===== src/rtl/uart_receiver.sv =====
// Oversampling UART receiver: start, MSB-first data, even parity, STOP_BITS stops.
// Each completed frame is pushed as one word with break/parity/frame qualifiers.
//
// state      | meaning
// IDLE       | line idle, waiting for synchronized Rx low
// START      | timing to start-bit mid-sample, rejects false starts
// DATA       | sampling DATA_BITS data bits, MSB first
// PARITY     | sampling the even-parity bit
// STOP       | sampling STOP_BITS stop bits, word issued at the last one
// BREAK_WAIT | break seen, holding until the line returns high
module uart_receiver #(
  parameter int SYSCLK_RATE = 100000000,
  parameter int BAUD_RATE   = 9600,
  parameter int DATA_BITS   = 8,
  parameter int STOP_BITS   = 2,
  parameter int OVERSAMPLE  = 16
) (
  input  logic                 Clk,
  input  logic                 Rst,
  input  logic                 Rx,
  input  logic                 Push_Ready,
  output logic [DATA_BITS-1:0] Rx_Data,
  output logic                 Rx_Valid,
  output logic [2:0]           Rx_Error,
  output logic                 Rx_Overrun,
  output logic                 Rx_Busy
);

  localparam int DIV_RAW = SYSCLK_RATE / (BAUD_RATE * OVERSAMPLE);
  localparam int DIV     = (DIV_RAW < 1) ? 1 : DIV_RAW;
  localparam int DIV_W   = (DIV > 1) ? $clog2(DIV) : 1;
  localparam int OS_W    = (OVERSAMPLE > 1) ? $clog2(OVERSAMPLE) : 1;
  localparam int BIT_MAX = (DATA_BITS > STOP_BITS) ? DATA_BITS : STOP_BITS;
  localparam int BIT_W   = (BIT_MAX > 1) ? $clog2(BIT_MAX) : 1;

  localparam logic [DIV_W-1:0] DIV_LAST  = DIV_W'(DIV - 1);
  localparam logic [OS_W-1:0]  HALF_LAST = OS_W'(OVERSAMPLE / 2 - 1);
  localparam logic [OS_W-1:0]  FULL_LAST = OS_W'(OVERSAMPLE - 1);
  localparam logic [BIT_W-1:0] DATA_LAST = BIT_W'(DATA_BITS - 1);
  localparam logic [BIT_W-1:0] STOP_LAST = BIT_W'(STOP_BITS - 1);

  typedef enum logic [2:0] {
    S_IDLE, S_START, S_DATA, S_PARITY, S_STOP, S_BREAK_WAIT
  } state_t;

  state_t               state_q, state_d;
  logic                 rx_meta_q, rx_meta_d;
  logic                 rx_sync_q, rx_sync_d;
  logic [DIV_W-1:0]     div_cnt_q, div_cnt_d;
  logic [OS_W-1:0]      samp_cnt_q, samp_cnt_d;
  logic [BIT_W-1:0]     bit_cnt_q, bit_cnt_d;
  logic [DATA_BITS-1:0] shift_q, shift_d;
  logic                 par_bit_q, par_bit_d;
  logic                 any_one_q, any_one_d;
  logic                 stop_zero_q, stop_zero_d;
  logic [DATA_BITS-1:0] data_q, data_d;
  logic [2:0]           err_q, err_d;
  logic                 valid_q, valid_d;
  logic                 ovr_q, ovr_d;

  logic tick, sample, brk, stop_zero_now, any_one_now;

  always_comb begin
    state_d       = state_q;
    rx_meta_d     = Rx;
    rx_sync_d     = rx_meta_q;
    div_cnt_d     = div_cnt_q;
    samp_cnt_d    = samp_cnt_q;
    bit_cnt_d     = bit_cnt_q;
    shift_d       = shift_q;
    par_bit_d     = par_bit_q;
    any_one_d     = any_one_q;
    stop_zero_d   = stop_zero_q;
    data_d        = data_q;
    err_d         = err_q;
    valid_d       = 1'b0;
    ovr_d         = 1'b0;
    stop_zero_now = stop_zero_q | ~rx_sync_q;
    any_one_now   = any_one_q | rx_sync_q;
    brk           = ~any_one_now;

    tick   = (state_q != S_IDLE) && (div_cnt_q == '0);
    sample = tick && (samp_cnt_q == '0);

    if (state_q != S_IDLE) begin
      div_cnt_d = tick ? DIV_LAST : div_cnt_q - 1'b1;
    end
    if (tick) begin
      samp_cnt_d = (samp_cnt_q == '0) ? FULL_LAST : samp_cnt_q - 1'b1;
    end

    case (state_q)
      S_IDLE: begin
        if (!rx_sync_q) begin
          state_d     = S_START;
          div_cnt_d   = DIV_LAST;
          samp_cnt_d  = HALF_LAST;
          any_one_d   = 1'b0;
          stop_zero_d = 1'b0;
        end
      end
      S_START: begin
        if (sample) begin
          if (rx_sync_q) begin
            state_d = S_IDLE;
          end else begin
            state_d   = S_DATA;
            bit_cnt_d = DATA_LAST;
          end
        end
      end
      S_DATA: begin
        if (sample) begin
          shift_d   = DATA_BITS'({shift_q, rx_sync_q});
          any_one_d = any_one_now;
          if (bit_cnt_q == '0) state_d = S_PARITY;
          else                 bit_cnt_d = bit_cnt_q - 1'b1;
        end
      end
      S_PARITY: begin
        if (sample) begin
          par_bit_d = rx_sync_q;
          any_one_d = any_one_now;
          state_d   = S_STOP;
          bit_cnt_d = STOP_LAST;
        end
      end
      S_STOP: begin
        if (sample) begin
          any_one_d   = any_one_now;
          stop_zero_d = stop_zero_now;
          if (bit_cnt_q == '0) begin
            // Break wins over parity and framing: an all-zero frame says nothing about either.
            valid_d = 1'b1;
            ovr_d   = ~Push_Ready;
            data_d  = shift_q;
            err_d   = {~brk & stop_zero_now, ~brk & (par_bit_q ^ (^shift_q)), brk};
            state_d = brk ? S_BREAK_WAIT : S_IDLE;
          end else begin
            bit_cnt_d = bit_cnt_q - 1'b1;
          end
        end
      end
      S_BREAK_WAIT: begin
        if (rx_sync_q) state_d = S_IDLE;
      end
      default: state_d = S_IDLE;
    endcase
  end

  always_ff @(posedge Clk or posedge Rst) begin
    if (Rst) begin
      state_q     <= S_IDLE;
      rx_meta_q   <= 1'b1;
      rx_sync_q   <= 1'b1;
      div_cnt_q   <= '0;
      samp_cnt_q  <= '0;
      bit_cnt_q   <= '0;
      shift_q     <= '0;
      par_bit_q   <= 1'b0;
      any_one_q   <= 1'b0;
      stop_zero_q <= 1'b0;
      data_q      <= '0;
      err_q       <= '0;
      valid_q     <= 1'b0;
      ovr_q       <= 1'b0;
    end else begin
      state_q     <= state_d;
      rx_meta_q   <= rx_meta_d;
      rx_sync_q   <= rx_sync_d;
      div_cnt_q   <= div_cnt_d;
      samp_cnt_q  <= samp_cnt_d;
      bit_cnt_q   <= bit_cnt_d;
      shift_q     <= shift_d;
      par_bit_q   <= par_bit_d;
      any_one_q   <= any_one_d;
      stop_zero_q <= stop_zero_d;
      data_q      <= data_d;
      err_q       <= err_d;
      valid_q     <= valid_d;
      ovr_q       <= ovr_d;
    end
  end

  assign Rx_Data    = data_q;
  assign Rx_Error   = err_q;
  assign Rx_Valid   = valid_q;
  assign Rx_Overrun = ovr_q;
  assign Rx_Busy    = (state_q != S_IDLE);

endmodule


===== config.mk =====
export PLATFORM = ihp-sg13g2
export DESIGN_NAME = uart_receiver
export DESIGN_NICKNAME = d
export VERILOG_FILES = /design/src/rtl/uart_receiver.sv
export SDC_FILE = /design/constraint.sdc
export NUM_CORES = 1
export LEC_CHECK = 0
export BUFFER_PORTS_ARGS = -buffer_cell sg13g2_buf_2
export CORE_ASPECT_RATIO = 0.75
export CORE_MARGIN = 25
export CORE_UTILIZATION = 50
export DETAILED_ROUTE_END_ITERATION = 7
export GPL_TIMING_DRIVEN = 1
export PLACE_DENSITY_LB_ADDON = 0.25
export SYNTH_ARGS = -nofsm -noshare
export SYNTH_HDL_FRONTEND = slang
export SYNTH_SLANG_ARGS = --single-unit
export TNS_END_PERCENT = 20

===== constraint.sdc =====
create_clock -name Clk -period 1.21 [get_ports Clk]
set_input_delay 0.242 -clock Clk [delete_from_list [all_inputs] [get_ports Clk]]
set_output_delay 0.242 -clock Clk [all_outputs]
set_load 0.005 [all_outputs]

==> flow_summary.json, run 1 <==
{
  "switchingPower_w": 0.000654,
  "hold_path.class": "input port to flip-flop",
  "die_x_um": 155,
  "drv_slew": 0,
  "dp_hpwl_um": 5070,
  "hold_violations": 0,
  "route.metal3.wl_um": 3190,
  "cts_buffer_depth": 2,
  "ctsHtreeMaxLevel": 3,
  "synth_comb_area_leader": "simple AND/OR/NAND/NOR gates",
  "max_slew_margin": 0.905,
  "p_total_w": 0.00346,
  "fp.dieH_um": 128,
  "grt_max_degree": 9,
  "reg2reg_depth": 7,
  "synth_nets": 219,
  "core_area_um2": 7840,
  "clkTransAtPathRegs_ps": 40,
  "dieArea_um2": 19800,
  "max_clock_freq_mhz": 832,
  "diodes": 0,
  "fillers": 417,
  "grt_pass1_wl_um": 10600,
  "status": "complete, no violations",
  "finClkSkew_ps": 4.63,
  "setup_ws_ps": 7.47,
  "clockPowerShare": 0.170,
  "p_sw_frac": 0.189,
  "root_buffer": "buf_4",
  "routedWlPerCell_um": 23.5,
  "antenna_found_initial": 0,
  "cts_tree": "done",
  "multi_input_area_um2": 1680,
  "grt_use_total": 0.0478,
  "worstSkewPairLatency_ps": 220,
  "min_period_over_period": 0.994,
  "place.gp.congestion": 0.471,
  "syn-instance-count": 215,
  "ys_seq_elements": 46,
  "synthXorXnorAreaFrac": 0.0354,
  "wl_metal4_um": 192,
  "ant_nets": 0,
  "cp_data_arrival_time_ps": 1300,
  "ys_seq_area_frac": 0.550,
  "cp-end-kind": "flip-flop",
  "drc": 0,
  "synth_cell_type_count": 30,
  "cp.required_ps": 1310,
  "worstMarginPinSlew_ps": 238,
  "synth_mux_area_frac": 0.0841,
  "rr_startpoint": "div_cnt_q[3]",
  "worstReg2RegEnd": "samp_cnt_q[3]",
  "maxCapViolCount": 0,
  "io_buffers": 17,
  "syn_to_final_growth_pct": 15.9,
  "whs_path_depth": 2,
  "ys_warn_count": 1,
  "p_int_w": 0.00281,
  "wirelength_um": 6710,
  "cts_buffers": 9,
  "ios": 18,
  "nWellTaps": 0,
  "drtIter0Drc": 84,
  "drv_fanout": 0,
  "vias_per_cell": 6.15,
  "netlist_area_um2": 4100,
  "drtPass1Iterations": 4,
  "rows": 20,
  "p_leak_nw": 216,
  "min_from": "Rx",
  "hold_end": "rx_meta_q",
  "metal2Wirelength_um": 3320,
  "cp-start-kind": "flip-flop",
  "cts_sinks": 46,
  "vdd_drop_max_mv": 8.88,
  "vias": 1759,
  "crit_type": "flip-flop to flip-flop",
  "synth_area_per_cell_um2": 19.1,
  "synth_compound_area_frac": 0.0978,
  "pwr-share-seq": 0.700,
  "fin_crit_ps": 1200,
  "grt_setup_unrepaired": "yes",
  "mostFrequentLayoutCells": "43 x dfrbpq_1, 39 x buf_1, 26 x buf_2, 20 x o21ai_1",
  "final_common_cell": "dfrbpq_1",
  "initial_core_util": 0.523,
  "num-nets-final": 290,
  "r2r_slack_ps": 7,
  "synthSimpleGateAreaFrac": 0.188,
  "grt-ovfl-total": 0,
  "drive_gt1_frac": 0.196,
  "dpl_worst_slack_ps": -52.9,
  "first_global_vias": 1761,
  "critPathMaxFanout": 4,
  "utilization": 0.606,
  "setup_violations": 0,
  "power_per_cell_area_nw_per_um2": 729,
  "combPwrFrac": 0.131,
  "regArea_um2": 2260
}
-- power groups by stage --
stage | clock network [W] | registers [W] | logic [W]
floorplan | 0 | 0.00245 | 0.000256
global placement | 0 | 0.00243 | 0.000421
detailed placement | 0 | 0.00244 | 0.000428
CTS | 0.000604 | 0.00241 | 0.000433
global route | 0.000651 | 0.00244 | 0.000517
finish | 0.000588 | 0.00242 | 0.000453
-- routing by layer --
metal   track usage  part of all wire  up-vias
Metal1            -                 -      932
Metal2        0.114              0.50      781
Metal3       0.0814              0.48       46
Metal4     0.000237             0.029        0
Metal5            0                 0        -
-- worst max-delay path, stage by stage, from the launching register on --
cell and delay (ps):
dfrbpq_2 190, nor4_2 150, buf_1 110, and4_2 190, buf_2 110, nand4_1 140
xor2_1 130, nor2_1 60
-- cell usage after synthesis --
master	count	area [um^2]
a21o_1	5	63.5
a21oi_1	8	72.6
a221oi_1	2	29.0
a22oi_1	5	54.2
and2_1	3	27.2
and4_1	2	29.0
buf_1	2	14.5
buf_2	3	27.2
buf_4	2	29.0
buf_8	2	47.2
dfrbpq_1	46	2250
inv_1	12	65.3
mux2_1	19	345
nand2_1	19	138
nand2b_1	5	45.4
nand3_1	8	72.6
nand3b_1	2	25.4
nand4_1	6	65.3
nor2_1	10	72.6
nor2_2	2	21.8
nor2b_1	5	45.4
nor3_1	7	63.5
nor3_2	2	32.7
nor4_2	4	87.1
o21ai_1	20	181
or2_1	1	9.07
or2_2	1	10.9
or3_1	2	25.4
xnor2_1	6	87.1
xor2_1	4	58.1
-- sequential cells by signal (all words and copies together), names as in the netlist --
signal / cells
div_cnt_q: 10
Rx_Data: 8
shift_q: 8
samp_cnt_q: 4
Rx_Error: 3
bit_cnt_q: 3
state_q: 3
Rx_Overrun: 1
Rx_Valid: 1
any_one_q: 1
par_bit_q: 1
rx_meta_q: 1
rx_sync_q: 1
stop_zero_q: 1
-- logic make-up (layout without fill, tap and decap cells) --
group	after synthesis	in the layout
AOI/OAI and AO/OA	40	40
buffers and inverters	21	92
muxes	19	19
xor gates and xnor gates	10	10
and+or+nand+nor	79	79
DFF	46	46
-- worst max path at each step --
stage,start,slack [ps],depth (start not counted),to
floorplan,div_cnt_q[3],50,6,Rx_Data[0]
global placement,div_cnt_q[3],10,6,par_bit_q
detailed placement,div_cnt_q[3],-50,7,samp_cnt_q[3]
CTS,div_cnt_q[3],2,7,bit_cnt_q[2]
global route,div_cnt_q[3],-80,6,samp_cnt_q[2]
finish,div_cnt_q[3],7,7,samp_cnt_q[3]
-- what timing repair did --
item                       4_1_cts  5_1_grt
hold buffers                     0        0
resized for setup                3        9
setup endpoints to repair        6       35
pin swaps                        4        4
setup buffers                    2        3
-- metrics by stage --
stage          area, um^2  hold slack [ps]  cells  TNS, ps
2_1_floorplan        4100              184    215        0
3_3_place_gp         4530              185    270        0
3_5_place_dp         4530              187    270     -122
4_1_cts              4690              112    283        0
5_1_grt              4750             98.7    286     -981
6_report             4750              122    286        0
-- layout make-up --
class | instances | share of cell area
Timing Repair Buffer | 69 | 0.127
Multi-Input combinational cell | 148 | 0.354
Sequential cell | 46 | 0.475
Inverter | 12 | 0.0141
Clock buffer | 9 | 0.0275
Clock inverter | 2 | 0.00229
(Power assumes the default switching activity.)
==> run 2, diff against run 1 <==
Settings changed: PLACE_DENSITY set to 0.75, PLACE_DENSITY_LB_ADDON 0.25 to unset.
==> run 2 against run 1 <==
  * The run now ends with negative setup slack unresolved
  * Power about the same
  * Worst setup slack lost 45 ps
  * Via count increased by 1.0%
  * Count of clock-buffer cells in the layout is the same
  * Wire length increased by 1.2%
  * Clock power up 2%
  * Final area is 0.99% higher
  * Cell count is 1.0% higher
  * Sequential share of layout area is 0.51 points lower
  * Core utilization grew 0.60 points
  * Combinational power fell by 1%
  * Critical path depth unchanged
  * Largest power group unchanged
==> flow_summary.json, run 2 (synthesis results as in run 1) <==
{
  "grt_use_total": 0.0493,
  "grt_max_degree": 9,
  "cp-end-kind": "flip-flop",
  "worstReg2RegEnd": "shift_q[4]",
  "drv_slew": 0,
  "rr_startpoint": "div_cnt_q[3]",
  "grt-ovfl-total": 0,
  "drv_fanout": 0,
  "drc": 0,
  "initial_core_util": 0.523,
  "fp.dieH_um": 128,
  "routedWlPerCell_um": 23.5,
  "reg2reg_depth": 7,
  "design_area_um2": 4800,
  "min_period_over_period": 1.03,
  "cts_buffer_depth": 2,
  "drive_gt1_frac": 0.194,
  "cts_buffers": 9,
  "setup_ws_ps": -38.0,
  "max_slew_margin": 0.907,
  "utilization": 0.612,
  "mostFrequentLayoutCells": "44 x dfrbpq_1, 40 x buf_1, 25 x buf_2, 20 x o21ai_1, 19 x mux2_1",
  "root_buffer": "buf_4",
  "cp.required_ps": 1320,
  "failed_checks": "negative setup slack",
  "grt_pass1_wl_um": 11000,
  "fin_crit_ps": 1250,
  "ctsHtreeMaxLevel": 3,
  "syn_to_final_growth_pct": 17.1,
  "dp_cells": 270,
  "min_from": "Rx",
  "cts_sinks": 46,
  "clkTransAtPathRegs_ps": 40,
  "hold_end": "rx_meta_q",
  "maxCapViolCount": 0,
  "power_per_cell_area_nw_per_um2": 723,
  "p_leak_nw": 219,
  "die_x_um": 155,
  "r2r_slack_ps": -40,
  "final_common_cell": "dfrbpq_1",
  "grt_setup_unrepaired": "yes",
  "finClkSkew_ps": 7.57,
  "drtPass1Iterations": 4,
  "nWellTaps": 0,
  "fin_cells": 289,
  "cp-start-kind": "flip-flop",
  "hold_violations": 0,
  "max_clock_freq_mhz": 801,
  "hold_path.class": "input port to flip-flop",
  "whs_path_depth": 2,
  "ant_nets": 0,
  "first_global_vias": 1770,
  "vias_per_cell": 6.15,
  "dp_hpwl_um": 5290,
  "rows": 20,
  "status": "finished with violations",
  "setup_violations": 11,
  "diodes": 0,
  "antenna_found_initial": 0,
  "cts_tree": "done",
  "critPathMaxFanout": 7,
  "dieArea_um2": 19800,
  "wirelength_um": 6790,
  "ios": 18,
  "vias": 1777,
  "cp_data_arrival_time_ps": 1360,
  "core_area_um2": 7840,
  "io_buffers": 17,
  "worstMarginPinSlew_ps": 233,
  "largest_reg_flops": 10,
  "vdd_drop_max_mv": 4.13,
  "regMostFlops": "div_cnt_q",
  "place.gp.congestion": 0.481,
  "num-nets-final": 293,
  "placed_area_um2": 4530,
  "crit_type": "flip-flop to flip-flop",
  "drtIter0Drc": 53,
  "worstSkewPairLatency_ps": 230
}
## run 2: how the worst max path moves through the flow
stage | from | endpoint
floorplan | div_cnt_q[3] | Rx_Data[0]
global placement | div_cnt_q[3] | samp_cnt_q[3]
detailed placement | div_cnt_q[2] | samp_cnt_q[3]
CTS | div_cnt_q[3] | shift_q[0]
global route | div_cnt_q[3] | shift_q[1]
finish | div_cnt_q[3] | shift_q[4]
## run 2: report_power, final
part	switching [W]	internal (W)
logic	0.000249	0.000198
registers	0.0000975	0.00233
clock network	0.000319	0.000278
## run 2: metal layers
| layer | wire length, um | track usage | share of wire | up-vias |
|---|---|---|---|---|
| Metal1 | - | - | - | 938 |
| Metal5 | 13 | 0 | 0.0019 | - |
| Metal2 | 3460 | 0.124 | 0.51 | 802 |
| Metal3 | 3120 | 0.0794 | 0.46 | 34 |
| Metal4 | 195 | 0 | 0.029 | 3 |
## run 2: stage by stage
| step | total power (W) | setup WS [ps] | TNS [ps] | hold slack (ps) |
|---|---|---|---|---|
| final | 0.00347 | -38.0 | -231 | 117 |
| after floorplan | 0.00271 | 49.0 | 0 | 184 |
| after global placement | 0.00285 | 13.6 | 0 | 188 |
| after CTS | 0.00347 | -9.39 | -9.39 | 110 |
| after global routing | 0.00362 | -131 | -2330 | 93.8 |
| after detailed placement | 0.00287 | -50.8 | -279 | 189 |
## run 2: area by class of cell
class                   instances  area (um^2)
clock inverters                 2         10.9
multi-input cells             148         1670
repair buffers                 72          664
flip-flops and latches         46         2260
fillers                       387         3040
clock buffers                   9          131
inverters                      12         68.9
## run 2: what timing repair did
item / CTS / global route
gates resized for setup: 4 / 11
pin swaps: 8 / 5
setup buffers: 1 / 7
hold buffers: 0 / 0
endpoints found under the setup margin: 19 / 34
## run 2: worst max-delay path, stage by stage, from the launching register on
cell and delay, ps:
dfrbpq_1 190, nor4_2 180, buf_2 120, and4_1 170
nand4_1 130, buf_4 130, buf_1 80, mux2_1 140
==> run 3, diff against run 2 <==
Settings changed: PLACE_DENSITY 0.75 to 0.72.
Clock period 1.21 ns to 1.37 ns, I/O delays scaled along.
==> run 3 against run 2 <==
  * The flow now finishes without violations
  * Sequential cell count unchanged
  * Largest cell class unchanged
  * Worst setup slack better by 82 ps
  * Critical path type unchanged
  * Register-to-register slack better by 80 ps
  * Worst hold slack better by 27 ps
  * Cell count down 6.9%
  * Via count down 5.6%
  * Power down 14%
  * Critical path depth down 1
  * Count of clock-buffer cells in the layout unchanged
==> flow_summary.json, run 3 (synthesis results as in run 1) <==
{
  "status": "complete, no violations",
  "grt_pass1_wl_um": 9940,
  "drtPass1Iterations": 4,
  "regArea_um2": 2250,
  "root_buffer": "buf_4",
  "cts_buffers": 9,
  "ctsHtreeMaxLevel": 3,
  "multi_input_area_um2": 1660,
  "worstSkewPairLatency_ps": 230,
  "clockPowerShare": 0.173,
  "dieArea_um2": 19800,
  "mostFrequentLayoutCells": "46 x dfrbpq_1, 28 x buf_1, 22 x buf_2, 20 x o21ai_1",
  "grt_max_degree": 9,
  "wl_metal4_um": 118,
  "design_area_um2": 4550,
  "crit_type": "flip-flop to flip-flop",
  "max_slew_margin": 0.897,
  "cts_sinks": 46,
  "pwr-share-seq": 0.721,
  "combPwrFrac": 0.106,
  "cp-end-kind": "flip-flop",
  "die_x_um": 155,
  "switchingPower_w": 0.000557,
  "rows": 20,
  "fillers": 413,
  "dpl_worst_slack_ps": 53.2,
  "hold_buffers": 0,
  "maxCapViolCount": 0,
  "grt_use_total": 0.0454,
  "fin_cells": 269,
  "cts_buffer_depth": 2,
  "num-nets-final": 273,
  "drtIter0Drc": 64,
  "worstMarginPinSlew_ps": 259,
  "hold_path.class": "input port to flip-flop",
  "place.gp.congestion": 0.482,
  "max_clock_freq_mhz": 754,
  "grt-ovfl-total": 0,
  "p_leak_nw": 228,
  "p_int_w": 0.00244,
  "first_global_vias": 1690,
  "setup_violations": 0,
  "drv_fanout": 0,
  "critPathMaxFanout": 7,
  "cp-start-kind": "flip-flop",
  "clkTransAtPathRegs_ps": 40,
  "ant_nets": 0,
  "min_period_over_period": 0.968,
  "dp_cells": 257,
  "largest_reg_flops": 10,
  "cp.required_ps": 1480,
  "initial_core_util": 0.523,
  "vias": 1677,
  "setup_ws_ps": 44.2,
  "dp_hpwl_um": 4780,
  "cp_data_arrival_time_ps": 1440,
  "cts_tree": "done",
  "r2r_slack_ps": 40,
  "nWellTaps": 0,
  "syn_to_final_growth_pct": 11.1,
  "hold_end": "rx_meta_q",
  "placed_area_um2": 4400,
  "fp.dieH_um": 128,
  "power_per_cell_area_nw_per_um2": 659,
  "metal2Wirelength_um": 3000,
  "worstReg2RegEnd": "Rx_Data[4]",
  "final_common_cell": "dfrbpq_1",
  "diodes": 0,
  "ios": 18,
  "drive_gt1_frac": 0.156,
  "hold_violations": 0,
  "min_from": "Rx",
  "route.metal3.wl_um": 3050,
  "antenna_found_initial": 0,
  "reg2reg_depth": 6,
  "drv_slew": 0,
  "core_area_um2": 7840,
  "io_buffers": 17,
  "finClkSkew_ps": 4.67,
  "p_sw_frac": 0.186,
  "drc": 0,
  "routedWlPerCell_um": 23.0,
  "wirelength_um": 6180,
  "whs_path_depth": 2,
  "rr_startpoint": "div_cnt_q[2]",
  "vias_per_cell": 6.23,
  "fin_crit_ps": 1330,
  "grt_setup_unrepaired": "yes",
  "regMostFlops": "div_cnt_q",
  "vdd_drop_max_mv": 4.80
}
run 3: cell types whose count changed in the layout (fill, tap and decap cells not counted):
cell and delta:
nand2_2 -1, inv_2 -2, inv_1 +2, nand2_1 +1, and2_2 -1, dfrbpq_1 +2
and2_1 +1, buf_8 -5, buf_2 -3, dfrbpq_2 -2, buf_1 -12
run 3: worst max path at each step:
stage	startpoint	endpoint	depth (start not counted)
after CTS	state_q[0]	Rx_Busy	5
after global placement	div_cnt_q[1]	samp_cnt_q[3]	7
after detailed placement	div_cnt_q[1]	samp_cnt_q[3]	7
after floorplan	Rst	Rx_Data[0]	1
after global routing	div_cnt_q[2]	Rx_Data[4]	6
final	div_cnt_q[2]	Rx_Data[4]	6
run 3: cell type report:
| class | instances | share of cell area |
|---|---|---|
| clock inverter | 2 | 0.00239 |
| multi-input combinational | 148 | 0.365 |
| inverter | 12 | 0.0143 |
| timing repair buffer | 52 | 0.0948 |
| sequential | 46 | 0.495 |
| clock buffer | 9 | 0.0287 |
run 3: power groups by stage:
stage | Sequential (W) | Clock, W | Combinational (W)
final | 0.00216 | 0.000520 | 0.000317
after CTS | 0.00216 | 0.000535 | 0.000315
after global routing | 0.00218 | 0.000579 | 0.000361
after floorplan | 0.00217 | 0 | 0.000226
after global placement | 0.00218 | 0 | 0.000309
after detailed placement | 0.00219 | 0 | 0.000312
run 3: critical path, stage by stage, from the launching register on:
cell,delay [ps]
dfrbpq_1,200
nor4_2,180
nand4_1,150
buf_1,110
nor4_2,200
buf_2,180
mux2_1,180
run 3: stage by stage:
step | power, W | utilization | setup TNS (ps) | hold WS, ps
detailed placement | 0.00250 | 0.561 | 0 | 185
global placement | 0.00249 | 0.559 | 0 | 184
global route | 0.00312 | 0.581 | -141 | 121
finish | 0.00300 | 0.581 | 0 | 145
floorplan | 0.00239 | - | 0 | 184
CTS | 0.00301 | 0.579 | 0 | 133
run 3: metal layers:
metal	part of all wire	track usage	up-vias
Metal1	-	-	900
Metal4	0.019	0	2
Metal5	0.0024	0	-
Metal3	0.49	0.0807	20
Metal2	0.49	0.104	755
run 3: repair_timing:
item	in CTS	in global routing
endpoints found under the hold margin	0	0
resized for setup	0	3
setup buffers	0	1
endpoints found under the setup margin	0	23
